### src/rtl/pe_instr_decoder_pkg.sv
// Shared tile/beat geometry, opcode encodings and instruction layout for the PE decoder.
// Latency: n/a (types and constants only). Backpressure: n/a.
package pe_instr_decoder_pkg;

  localparam int B           = 16;
  localparam int L           = 4;
  localparam int WIDTH       = 8;
  localparam int logB        = 4;
  localparam int logL        = 2;
  localparam int OP_WIDTH    = 3;
  localparam int INSTR_WIDTH = 1 + logB + OP_WIDTH;
  localparam int DATA_W      = L * WIDTH;
  localparam int BEATS       = B / L;
  localparam int CNT_W       = logB - logL;

  localparam logic [CNT_W-1:0] LAST_BEAT = CNT_W'(BEATS - 1);

  localparam logic [OP_WIDTH-1:0] OP_READ_ROW    = 3'b000;
  localparam logic [OP_WIDTH-1:0] OP_READ_COL    = 3'b001;
  localparam logic [OP_WIDTH-1:0] OP_SEND_ROW    = 3'b010;
  localparam logic [OP_WIDTH-1:0] OP_SEND_COL    = 3'b011;
  localparam logic [OP_WIDTH-1:0] OP_PROCESS_ROW = 3'b100;
  localparam logic [OP_WIDTH-1:0] OP_IDLE        = 3'b111;

  typedef enum logic [1:0] {
    SELF_DEP   = 2'd0,
    DOUBLY_DEP = 2'd1,
    ROW_DEP    = 2'd2,
    COL_DEP    = 2'd3
  } dep_t;

  typedef struct packed {
    logic                fwd;
    logic [logB-1:0]     id;
    logic [OP_WIDTH-1:0] op;
  } instr_t;

  // 101 and 110 are the only unassigned codes.
  function automatic logic op_legal(input logic [OP_WIDTH-1:0] op);
    return (op <= OP_PROCESS_ROW) || (op == OP_IDLE);
  endfunction

endpackage

### src/rtl/pe_beat_counter.sv
// Mod-B/L beat position within the current (op, id) run; holds on stall, restarts at 0 on a new run.
// Latency: addr is combinational from count/restart. Backpressure: none, stall is the only hold.
module pe_beat_counter
  import pe_instr_decoder_pkg::*;
(
  input  logic             clk,
  input  logic             reset,
  input  logic             stall,
  input  logic             restart,
  output logic [CNT_W-1:0] addr,
  output logic [CNT_W-1:0] count
);

  logic [CNT_W-1:0] count_nxt;

  assign addr = restart ? '0 : count;

  always_comb begin
    count_nxt = count;
    if (!stall) begin
      count_nxt = (addr == LAST_BEAT) ? '0 : addr + 1'b1;
    end
  end

  always_ff @(posedge clk or negedge reset) begin
    if (!reset) begin
      count <= '0;
    end else begin
      count <= count_nxt;
    end
  end

endmodule

### src/rtl/pe_instr_decoder.sv
// Per-PE instruction receiver: forwards {instr, data} down the chain and decodes local buffer strobes.
// Latency: 1 cycle for pass-through and all strobes. Backpressure: none, one instruction per cycle.
module pe_instr_decoder
  import pe_instr_decoder_pkg::*;
#(
  parameter int unsigned PE_ID = 0
)
(
  input  logic                   clk,
  input  logic                   reset,
  input  logic [INSTR_WIDTH-1:0] instr_in,
  input  logic [DATA_W-1:0]      dIn,
  output logic [INSTR_WIDTH-1:0] instr_out,
  output logic [DATA_W-1:0]      dOut,
  output logic                   row_we,
  output logic                   col_we,
  output logic [CNT_W-1:0]       wr_addr,
  output logic [DATA_W-1:0]      wr_data,
  output logic                   rd_row,
  output logic                   rd_col,
  output logic                   proc_en,
  output logic [CNT_W-1:0]       rd_addr,
  output logic                   fwd_en,
  output logic                   phase_done,
  output logic                   err
);

  instr_t              ins;
  logic [OP_WIDTH-1:0] prev_op;
  logic [logB-1:0]     prev_id;
  logic [CNT_W-1:0]    beat_addr;
  logic [CNT_W-1:0]    beat_count;
  logic                idle;
  logic                legal;
  logic                active;
  logic                same_run;
  logic                match;
  logic                is_read;
  logic                is_sweep;
  logic                last_beat_q;

  assign ins      = instr_t'(instr_in);
  assign idle     = (ins.op == OP_IDLE);
  assign legal    = op_legal(ins.op);
  assign active   = legal && !idle;
  assign same_run = (ins.op == prev_op) && (ins.id == prev_id);
  assign match    = (ins.id == logB'(PE_ID)) && !idle;
  assign is_read  = (ins.op == OP_READ_ROW) || (ins.op == OP_READ_COL);
  assign is_sweep = (ins.op == OP_SEND_ROW) || (ins.op == OP_SEND_COL) ||
                    (ins.op == OP_PROCESS_ROW);

  // Illegal opcodes stall the counter like IDLE so a bad word cannot shift beat alignment.
  pe_beat_counter u_beat_counter (
    .clk     (clk),
    .reset   (reset),
    .stall   (!active),
    .restart (!same_run),
    .addr    (beat_addr),
    .count   (beat_count)
  );

  always_ff @(posedge clk or negedge reset) begin
    if (!reset) begin
      instr_out <= {1'b0, logB'(0), OP_IDLE};
      dOut      <= '1;
      wr_data   <= '0;
    end else begin
      instr_out <= instr_in;
      dOut      <= dIn;
      wr_data   <= dIn;
    end
  end

  always_ff @(posedge clk or negedge reset) begin
    if (!reset) begin
      prev_op <= OP_IDLE;
      prev_id <= '0;
    end else if (active) begin
      prev_op <= ins.op;
      prev_id <= ins.id;
    end
  end

  always_ff @(posedge clk or negedge reset) begin
    if (!reset) begin
      row_we      <= 1'b0;
      col_we      <= 1'b0;
      rd_row      <= 1'b0;
      rd_col      <= 1'b0;
      proc_en     <= 1'b0;
      fwd_en      <= 1'b0;
      wr_addr     <= '0;
      rd_addr     <= '0;
      last_beat_q <= 1'b0;
      phase_done  <= 1'b0;
    end else begin
      row_we      <= active && match && (ins.op == OP_READ_ROW);
      col_we      <= active && match && (ins.op == OP_READ_COL);
      rd_row      <= active && match && (ins.op == OP_SEND_ROW);
      rd_col      <= active && match && (ins.op == OP_SEND_COL);
      proc_en     <= active && (ins.op == OP_PROCESS_ROW);
      fwd_en      <= active && match && is_read && ins.fwd;
      if (active && match && is_read) begin
        wr_addr <= beat_addr;
      end
      if (active && is_sweep) begin
        rd_addr <= beat_addr;
      end
      // Extra stage puts phase_done one cycle behind the final beat's strobe.
      last_beat_q <= active && is_sweep && (ins.id == logB'(B - 1)) &&
                     (beat_addr == LAST_BEAT);
      phase_done  <= last_beat_q;
    end
  end

  always_ff @(posedge clk or negedge reset) begin
    if (!reset) begin
      err <= 1'b0;
    end else if (!legal || (active && !same_run && (beat_count != '0))) begin
      err <= 1'b1;
    end
  end

endmodule

### config.mk
export PLATFORM = asap7
export DESIGN_NAME = pe_instr_decoder
export DESIGN_NICKNAME = d
export VERILOG_FILES = /design/src/rtl/pe_instr_decoder_pkg.sv /design/src/rtl/pe_beat_counter.sv /design/src/rtl/pe_instr_decoder.sv
export SDC_FILE = /design/constraint.sdc
export NUM_CORES = 1
export LEC_CHECK = 0
export BUFFER_PORTS_ARGS = -buffer_cell BUFx2_ASAP7_75t_R
export CORE_ASPECT_RATIO = 0.7
export CORE_MARGIN = 1.2
export CORE_UTILIZATION = 28
export CORNER = TC
export DETAILED_ROUTE_END_ITERATION = 7
export GPL_TIMING_DRIVEN = 0
export PLACE_DENSITY = 0.49
export SLEW_MARGIN = 20
export SYNTH_ARGS = -nofsm -noshare
export SYNTH_HDL_FRONTEND = slang
export SYNTH_SLANG_ARGS = --single-unit
### constraint.sdc
# times in ps, capacitances in fF
create_clock -name clk -period 275 [get_ports clk]
set_clock_uncertainty 20 [all_clocks]
set_input_delay 0 -clock clk [delete_from_list [all_inputs] [get_ports clk]]
set_output_delay 0 -clock clk [all_outputs]
set_load 2 [all_outputs]
==> run_results.csv, run 1 <==
group,metric,value,unit
run_status,status,"finished, final reports clean",
placement,numPortBuffers,125,
worst_setup_path,critPathRequiredTime,303,ps
logic_synthesis,syn_area_per_cell,0.186,sq um
worst_setup_path,worst-path-max-fanout,4,
layout,drive_above_1_share,55.8,%
logic_synthesis,yosysTopAreaCell,"DFFASRHQNx1_ASAP7_75t_R",
routing,avgViaCountPerCell,4.85,
timing,report.final.hold_viol_count,0,
logic_synthesis,synth_seq_cells,94,
timing,setup-violations-final,0,
routing,drc_errors_left,0,
floorplan,core,161,sq um
placement,dpl-instance-area,62.7,sq um
logic_synthesis,yosys_warnings,1,
worst_setup_path,critical_path_arrival,281,ps
timing,worstMarginPinSlew,111,ps
floorplan,floorplan.rows,39,
routing,total_via_count_in_the_routed_design,3907,
logic_synthesis,netlist-cell-type-count,25,
floorplan,die_area,234,sq um
flow_run,cap_viol_max_count,0,
worst_setup_path,cpPeakStageDelay,70,ps
worst_setup_path,critical_path.cell_chain,"XOR2x2 > AND4x2 > AND3x1 > AND4x2",
timing,rsz_0062_raised_after_global_routing,"false",
placement,detailed_place_hpwl,749,um
timing,fin_crit,253,ps
routing,totalWireLength,1140,um
worst_setup_path,path_common_cell,"AND4x2_ASAP7_75t_R",
floorplan,die-height,13.2,um
power,total_power,0.000720,W
cts,path_clk_slew,27,ps
timing,drv_slew,0,
layout,mostFrequentLayoutCell,"BUFx2_ASAP7_75t_R",
layout,antenna_cells,0,
worst_setup_path,cp-start-kind,"flop",
logic_synthesis,synth_simple_gate_area_share,5.51,%
global_route,grt_start_max_net_pins,42,
global_route,gr-usage-all-layers,5.50,%
cts,numClockSinks,94,
floorplan,ioPinCount,126,
timing,share_of_the_clock_period_used_by_the_worst_path_after_layout,92.0,%
power,leak_pwr,54.1,nW
logic_synthesis,synth_comb_area_leader,"buffers and inverters",
cts,clock_latency,66,ps
logic_synthesis,synth_top_area_share,77.0,%
cts,cts-buffers-inserted,9,
layout,fill_cells,807,
logic_synthesis,synthAdderAreaFrac,0,%
global_route,via_count_of_the_first_global_routing_pass,3378,
layout,stdcell_area,82.4,sq um
layout,final_net_count,764,
routing,routedWlPerCell,1.41,um
logic_synthesis,yosysSeqAreaShare,77.0,%
layout,regArea,35.6,sq um
logic_synthesis,synth_compound_area_share,4.82,%
logic_synthesis,synth_top_cells_by_area,"DFFASRHQNx1_ASAP7_75t_R 77%, INVx1_ASAP7_75t_R 8.9%, XOR2x2_ASAP7_75t_R 2.1%",
timing,max_slew_margin,65.3,%
power,power.ir.vdd_worst,0.00331,V
routing,firstDrtPassIters,4,
logic_synthesis,post_synth_design_cell_area,46.3,sq um
layout,most-common-layout-cells,"368 x BUFx2_ASAP7_75t_R, 94 x INVx1_ASAP7_75t_R, 94 x DFFASRHQNx1_ASAP7_75t_R, 94 x TIEHIx1_ASAP7_75t_R",
floorplan,die_width,17.8,um
worst_setup_path,crit_end_element,"flop",
cts,cts.path.max_buffers,2,
global_route,global_route.overflow_total,0,
logic_synthesis,post_synth_xor_area_fraction,2.83,%
floorplan,floorplan.initialDensity,28.8,%
power,power_density,8750,mW/mm^2
cts,cts-htree-levels,3,
cts,clockRootBuffer,"BUFx4_ASAP7_75t_R",
placement,gp_congestion,0.507,
layout,multi_input_comb_area,6.09,sq um
layout,synthToLayoutAreaGrowth,77.9,%
routing,drt.antenna.violating_nets,0,
timing,f_max,3.95,GHz
worst_hold_path,min_path_type,"in2reg",
cts,ctsResizeCount,0,
logic_synthesis,syn-instance-count,249,
routing,first_iter_violations,72,
global_route,grt_pass1_wl,1640,um
worst_setup_path,critPathTopFamily,"simple AND/OR/NAND/NOR gates",
worst_setup_path,slowest_stage,"DFFASRHQNx1_ASAP7_75t_R",
worst_setup_path,crit_buf_inv,0,
cts,clock_tree_from_tritoncts,"done",
worst_setup_path,critical_path_class,"reg2reg",
## registers in the layout, indices dropped and copies added, names as in the netlist
name,cells
dOut,32
wr_data,32
instr_out,8
prev_id,4
prev_op,3
rd_addr,2
u_beat_counter.count,2
wr_addr,2
col_we,1
err,1
fwd_en,1
last_beat_q,1
phase_done,1
proc_en,1
rd_col,1
rd_row,1
row_we,1
## worst min-delay path: cells and delay by family
family,cells,cell delay [ps]
buffers and inverters,6,107
## what timing repair did
| action | CTS | global route |
|---|---|---|
| setup buffers | 0 | 0 |
| endpoints found under the hold margin | 156 | 108 |
| hold buffers | 116 | 126 |
## kinds of logic (layout without fill, tap and decap cells)
family                    Yosys count  count (layout)
AOI/OAI and AO/OA                  21              21
xor gates and xnor gates            8               8
buffers and inverters              98             483
DFF                                94              94
other                               1              94
and+or+nand+nor                    27              27
## through the flow
step	setup TNS [ps]	cells	hold WS [ps]	worst slack, ps	util [%]
finish	0	805	4.68	22.0	51.2
global route	0	805	0.318	14.0	51.2
CTS	0	679	-89.7	20.1	45.5
detailed placement	0	547	-13.2	22.9	38.9
global placement	-635	545	-13.4	-23.3	38.4
floorplan	0	342	-46.7	35.2	-
## routing by layer
layer | track usage (%) | wire length (um)
M6 | 0 | 0
M7 | 0 | 0
M4 | 2.96 | 123
M2 | 12.4 | 436
M5 | 2.03 | 45
M3 | 9.92 | 530
## Yosys cell counts
master,number
DFFASRHQNx1_ASAP7_75t_R,94
INVx1_ASAP7_75t_R,94
AO21x1_ASAP7_75t_R,10
NOR2x1_ASAP7_75t_R,7
XOR2x2_ASAP7_75t_R,6
AND3x1_ASAP7_75t_R,5
NAND2x1_ASAP7_75t_R,4
AND2x2_ASAP7_75t_R,3
AND4x2_ASAP7_75t_R,3
OA21x2_ASAP7_75t_R,3
OAI22x1_ASAP7_75t_R,3
OAI21x1_ASAP7_75t_R,2
OR3x1_ASAP7_75t_R,2
XOR2x1_ASAP7_75t_R,2
AND4x1_ASAP7_75t_R,1
AO221x1_ASAP7_75t_R,1
AOI21x1_ASAP7_75t_R,1
BUFx2_ASAP7_75t_R,1
BUFx3_ASAP7_75t_R,1
BUFx4f_ASAP7_75t_R,1
BUFx6f_ASAP7_75t_R,1
NOR2x2_ASAP7_75t_R,1
OA211x2_ASAP7_75t_R,1
OR5x1_ASAP7_75t_R,1
TIEHIx1_ASAP7_75t_R,1
## worst paths after layout
| path | to | from | slack [ps] | cells past startpoint |
|---|---|---|---|---|
| max reg2reg | last_beat_q | prev_id[0] | 22 | 4 |
| min in group asynchronous | wr_data[11] | reset | 11 | 6 |
| min reg2reg | phase_done | last_beat_q | 23 | 1 |
| min | instr_out[5] | instr_in[5] | 5 | 6 |
| max | last_beat_q | prev_id[0] | 22 | 4 |
| max in group asynchronous | prev_op[2] | reset | 58 | 8 |
## where the power goes
part | switching (W) | internal (W)
combinational | 0.0000710 | 0.0000862
clock | 0.000141 | 0.0000858
sequential | 0.00000900 | 0.000328
total | 0.000221 | 0.000500
## cell type report
| cell class | instances | share of cell area [%] |
|---|---|---|
| Buffer | 4 | 0.513 |
| Clock buffer | 11 | 1.42 |
| Clock inverter | 5 | 1.10 |
| Inverter | 94 | 4.99 |
| Multi-Input combinational cell | 56 | 7.40 |
| Sequential cell | 94 | 43.3 |
| Tap cell | 78 | 2.76 |
| Tie cell | 94 | 4.99 |
| Timing Repair Buffer | 369 | 33.6 |
No activity file was read; power rests on OpenSTA's default activity.
==> inputs of run 2 (changes only) <==
--- a/config.mk
+++ b/config.mk
@@ -11,4 +11,5 @@
 export CORE_UTILIZATION = 28
 export CORNER = TC
+export CTS_CLUSTER_DIAMETER = 8
 export DETAILED_ROUTE_END_ITERATION = 7
 export GPL_TIMING_DRIVEN = 0
@@ -17,3 +18,5 @@
 export SYNTH_ARGS = -nofsm -noshare
 export SYNTH_HDL_FRONTEND = slang
+export SYNTH_HIERARCHICAL = 1
+export SYNTH_MINIMUM_KEEP_SIZE = 0
 export SYNTH_SLANG_ARGS = --single-unit
==> constraint.sdc (replaced) <==
# times in ps, capacitances in fF
create_clock -name clk -period 275 [get_ports clk]
set_clock_uncertainty 20 [all_clocks]
set_input_delay 13.75 -clock clk [delete_from_list [all_inputs] [get_ports clk]]
set_output_delay 13.75 -clock clk [all_outputs]
set_load 2 [all_outputs]
==> run 2 against run 1 <==
The flow now finishes with violations (setup timing). Worst setup slack got worse by 32 ps. Global-route usage hardly changed. First-iteration DRC count shrank 35%. Routed wire length decreased by 4.7%. Count of clock-buffer cells in the layout is 1 higher. Sequential cell count is the same. Largest power group unchanged.
==> run_results.csv, run 2 <==
group,metric,value,unit
power,leak_pwr,52.5,nW
worst_setup_path,worst_r2r_startpoint,"prev_id[3]",
floorplan,floorplan.rows,39,
logic_synthesis,yosys_warnings,33,
timing,worstMarginPinSlew,121,ps
routing,avgViaCountPerCell,4.80,
run_status,failing_checks,"setup timing",
power,total_power,0.000733,W
run_status,status,"finished with violations",
worst_setup_path,setup.worst_path.start,"prev_id[3]",
logic_synthesis,synth_top_area_share,77.7,%
power,cell_internal_pwr,0.000515,W
layout,antenna_cells,0,
logic_synthesis,post_synth_most_frequent_cells,"94 x DFFASRHQNx1_ASAP7_75t_R, 94 x INVx1_ASAP7_75t_R, 10 x AO21x1_ASAP7_75t_R",
power,power.ir.vdd_worst,0.00303,V
global_route,global_route.peak_usage_layer,"M2",
timing,f_max,3.51,GHz
logic_synthesis,yosysSeqAreaShare,77.7,%
power,total_switching_power,0.000218,W
routing,total_via_count_in_the_routed_design,3684,
worst_setup_path,critPathRequiredTime,303,ps
timing,share_of_the_clock_period_used_by_the_worst_path_after_layout,103,%
timing,report.final.hold_viol_count,0,
routing,first_iter_violations,47,
logic_synthesis,synth_ff_type,"DFFASRHQNx1_ASAP7_75t_R",
layout,drive_above_1_share,54.2,%
routing,firstDrtPassIters,3,
power,power.sequential.fraction,46.2,%
routing,routedWlPerCell,1.41,um
worst_setup_path,critical_path_class,"reg2reg",
timing,setup-violations-final,2,
floorplan,ioPinCount,126,
global_route,gr-usage-all-layers,5.49,%
global_route,grt_start_max_net_pins,39,
global_route,globalRoutem4Util,3.14,%
floorplan,die_width,17.7,um
cts,clock_tree_from_tritoncts,"done",
floorplan,die_area,232,sq um
cts,numClockSinks,94,
global_route,gr-usage-m3,9.78,%
routing,detailroute.wirelength.m4,116,um
logic_synthesis,syn-instance-count,248,
global_route,grt_pass1_wl,1590,um
floorplan,floorplan.initialDensity,28.6,%
routing,dr_wl_m3,477,um
power,power.share.clock,33.8,%
power,power_density,9210,mW/mm^2
timing,tns,-16.4,ps
placement,gp_congestion,0.503,
cts,clock_latency,65,ps
global_route,global_route.overflow_total,0,
layout,fin_cells,768,
logic_synthesis,synth_top_cells_by_area,"DFFASRHQNx1_ASAP7_75t_R 78%, INVx1_ASAP7_75t_R 9.0%, XNOR2x2_ASAP7_75t_R 2.1%",
worst_hold_path,min_path_type,"in2async",
placement,dpl-instance-area,62.2,sq um
placement,numPortBuffers,125,
worst_setup_path,cp-start-kind,"flop",
worst_setup_path,worst-path-max-fanout,5,
timing,rsz_0062_raised_after_global_routing,"true",
routing,totalWireLength,1080,um
routing,drt.antenna.violating_nets,0,
cts,cts-htree-levels,3,
layout,final_net_count,727,
global_route,via_count_of_the_first_global_routing_pass,3247,
timing,max_slew_margin,62.1,%
floorplan,die-height,13.1,um
timing,drv_slew,0,
logic_synthesis,netlist-cell-type-count,27,
layout,synthToLayoutAreaGrowth,73.6,%
layout,most-common-layout-cells,"330 x BUFx2_ASAP7_75t_R, 94 x INVx1_ASAP7_75t_R, 94 x DFFASRHQNx1_ASAP7_75t_R, 94 x TIEHIx1_ASAP7_75t_R",
layout,mostFrequentLayoutCell,"BUFx2_ASAP7_75t_R",
logic_synthesis,postSynth.asyncResetShare,100,%
placement,place.detailed.instances,545,
layout,stdcell_area,79.6,sq um
worst_setup_path,critical_path_arrival,312,ps
cts,cts-buffers-inserted,9,
power,power.switching_fraction,29.7,%
logic_synthesis,yosysTopAreaCell,"DFFASRHQNx1_ASAP7_75t_R",
flow_run,cap_viol_max_count,0,
worst_setup_path,worst-r2r-setup-slack,-10,ps
power,part_of_the_total_power_dissipated_in_combinational_logic,20.0,%
routing,drc_errors_left,0,
cts,cts.path.max_buffers,2,
timing,fin_crit,285,ps
global_route,grt.m2_usage,12.2,%
worst_setup_path,r2r_cells,5,
logic_synthesis,syn_area_per_cell,0.185,sq um
cts,path_clk_slew,28,ps
worst_setup_path,timing.rr.end,"last_beat_q",
routing,route.layer.m2.wl,438,um
layout,largestRegisters,"dOut (32), wr_data (32), instr_out (8)",
cts,clockRootBuffer,"BUFx4_ASAP7_75t_R",
worst_setup_path,crit_end_element,"flop",
logic_synthesis,synth_seq_cells,94,
logic_synthesis,post_synth_design_cell_area,45.9,sq um
placement,detailed_place_hpwl,731,um
timing,final_critical_path_setup_slack,-9.54,ps
floorplan,core,160,sq um
worst_setup_path,timing.critical_path.to,"last_beat_q",
## run 2: power groups by stage
stage / clock (W) / combinational [W] / sequential (W)
floorplan: 0 / 0.0000466 / 0.000347
global placement: 0 / 0.0000910 / 0.000348
detailed placement: 0 / 0.0000961 / 0.000348
CTS: 0.000255 / 0.000124 / 0.000338
global route: 0.000269 / 0.000155 / 0.000339
finish: 0.000248 / 0.000147 / 0.000338
## run 2: timing repair
item,CTS,global route
endpoints found under the setup margin,5,7
setup buffers,2,1
hold buffers,113,91
hold endpoints to repair,183,141
resized for setup,0,0
pin swaps,0,1
## run 2: layer usage
layer,vias up,part of all wire [%]
M1,1462,-
M2,1962,40
M3,202,44
M4,58,11
M5,0,4.7
M6,0,0
M7,-,0
## run 2: logic make-up after synthesis
| family | synth area share [%] |
|---|---|
| simple gates | 5.44 |
| compound gates | 3.91 |
| other cells | 0.191 |
| xor+xnor | 2.83 |
| buf+inv | 9.92 |
| flops | 77.7 |
## run 2: worst min-delay path by stage
| stage | cells after the start | from | endpoint |
|---|---|---|---|
| floorplan | 0 | reset | dOut[0] |
| global placement | 1 | instr_in[7] | instr_out[7] |
| detailed placement | 1 | instr_in[7] | instr_out[7] |
| CTS | 1 | dIn[13] | dOut[13] |
| global route | 6 | instr_in[7] | instr_out[7] |
| finish | 5 | reset | u_beat_counter/count[1] |
## run 2: worst max-delay path: stages (launching register included)
cell and delay (ps):
DFFASRHQNx1_ASAP7_75t_R 66, XNOR2x2_ASAP7_75t_R 38, OR4x1_ASAP7_75t_R 37, OR4x2_ASAP7_75t_R 51
NOR2x1_ASAP7_75t_R 21, AND4x1_ASAP7_75t_R 34
## run 2: cell type report
class | count | area [sq um]
Tap cell | 78 | 2.27
Clock buffer | 12 | 1.47
Multi-Input combinational cell | 53 | 5.58
Buffer | 3 | 0.292
Timing Repair Buffer | 334 | 25.2
Clock inverter | 4 | 0.831
Tie cell | 94 | 4.11
Fill cell | 816 | 80.7
Sequential cell | 94 | 35.6
Inverter | 96 | 4.26
## run 2: metrics by stage
step | utilization, % | hold slack (ps) | setup WS [ps]
after global routing | 49.6 | 4.49 | -16.9
after global placement | 38.2 | 0.376 | -42.4
after CTS | 45.5 | -75.7 | -10.3
after floorplan | - | -32.9 | -0.576
final | 49.6 | 7.29 | -9.54
after detailed placement | 38.8 | 0.400 | -10.9
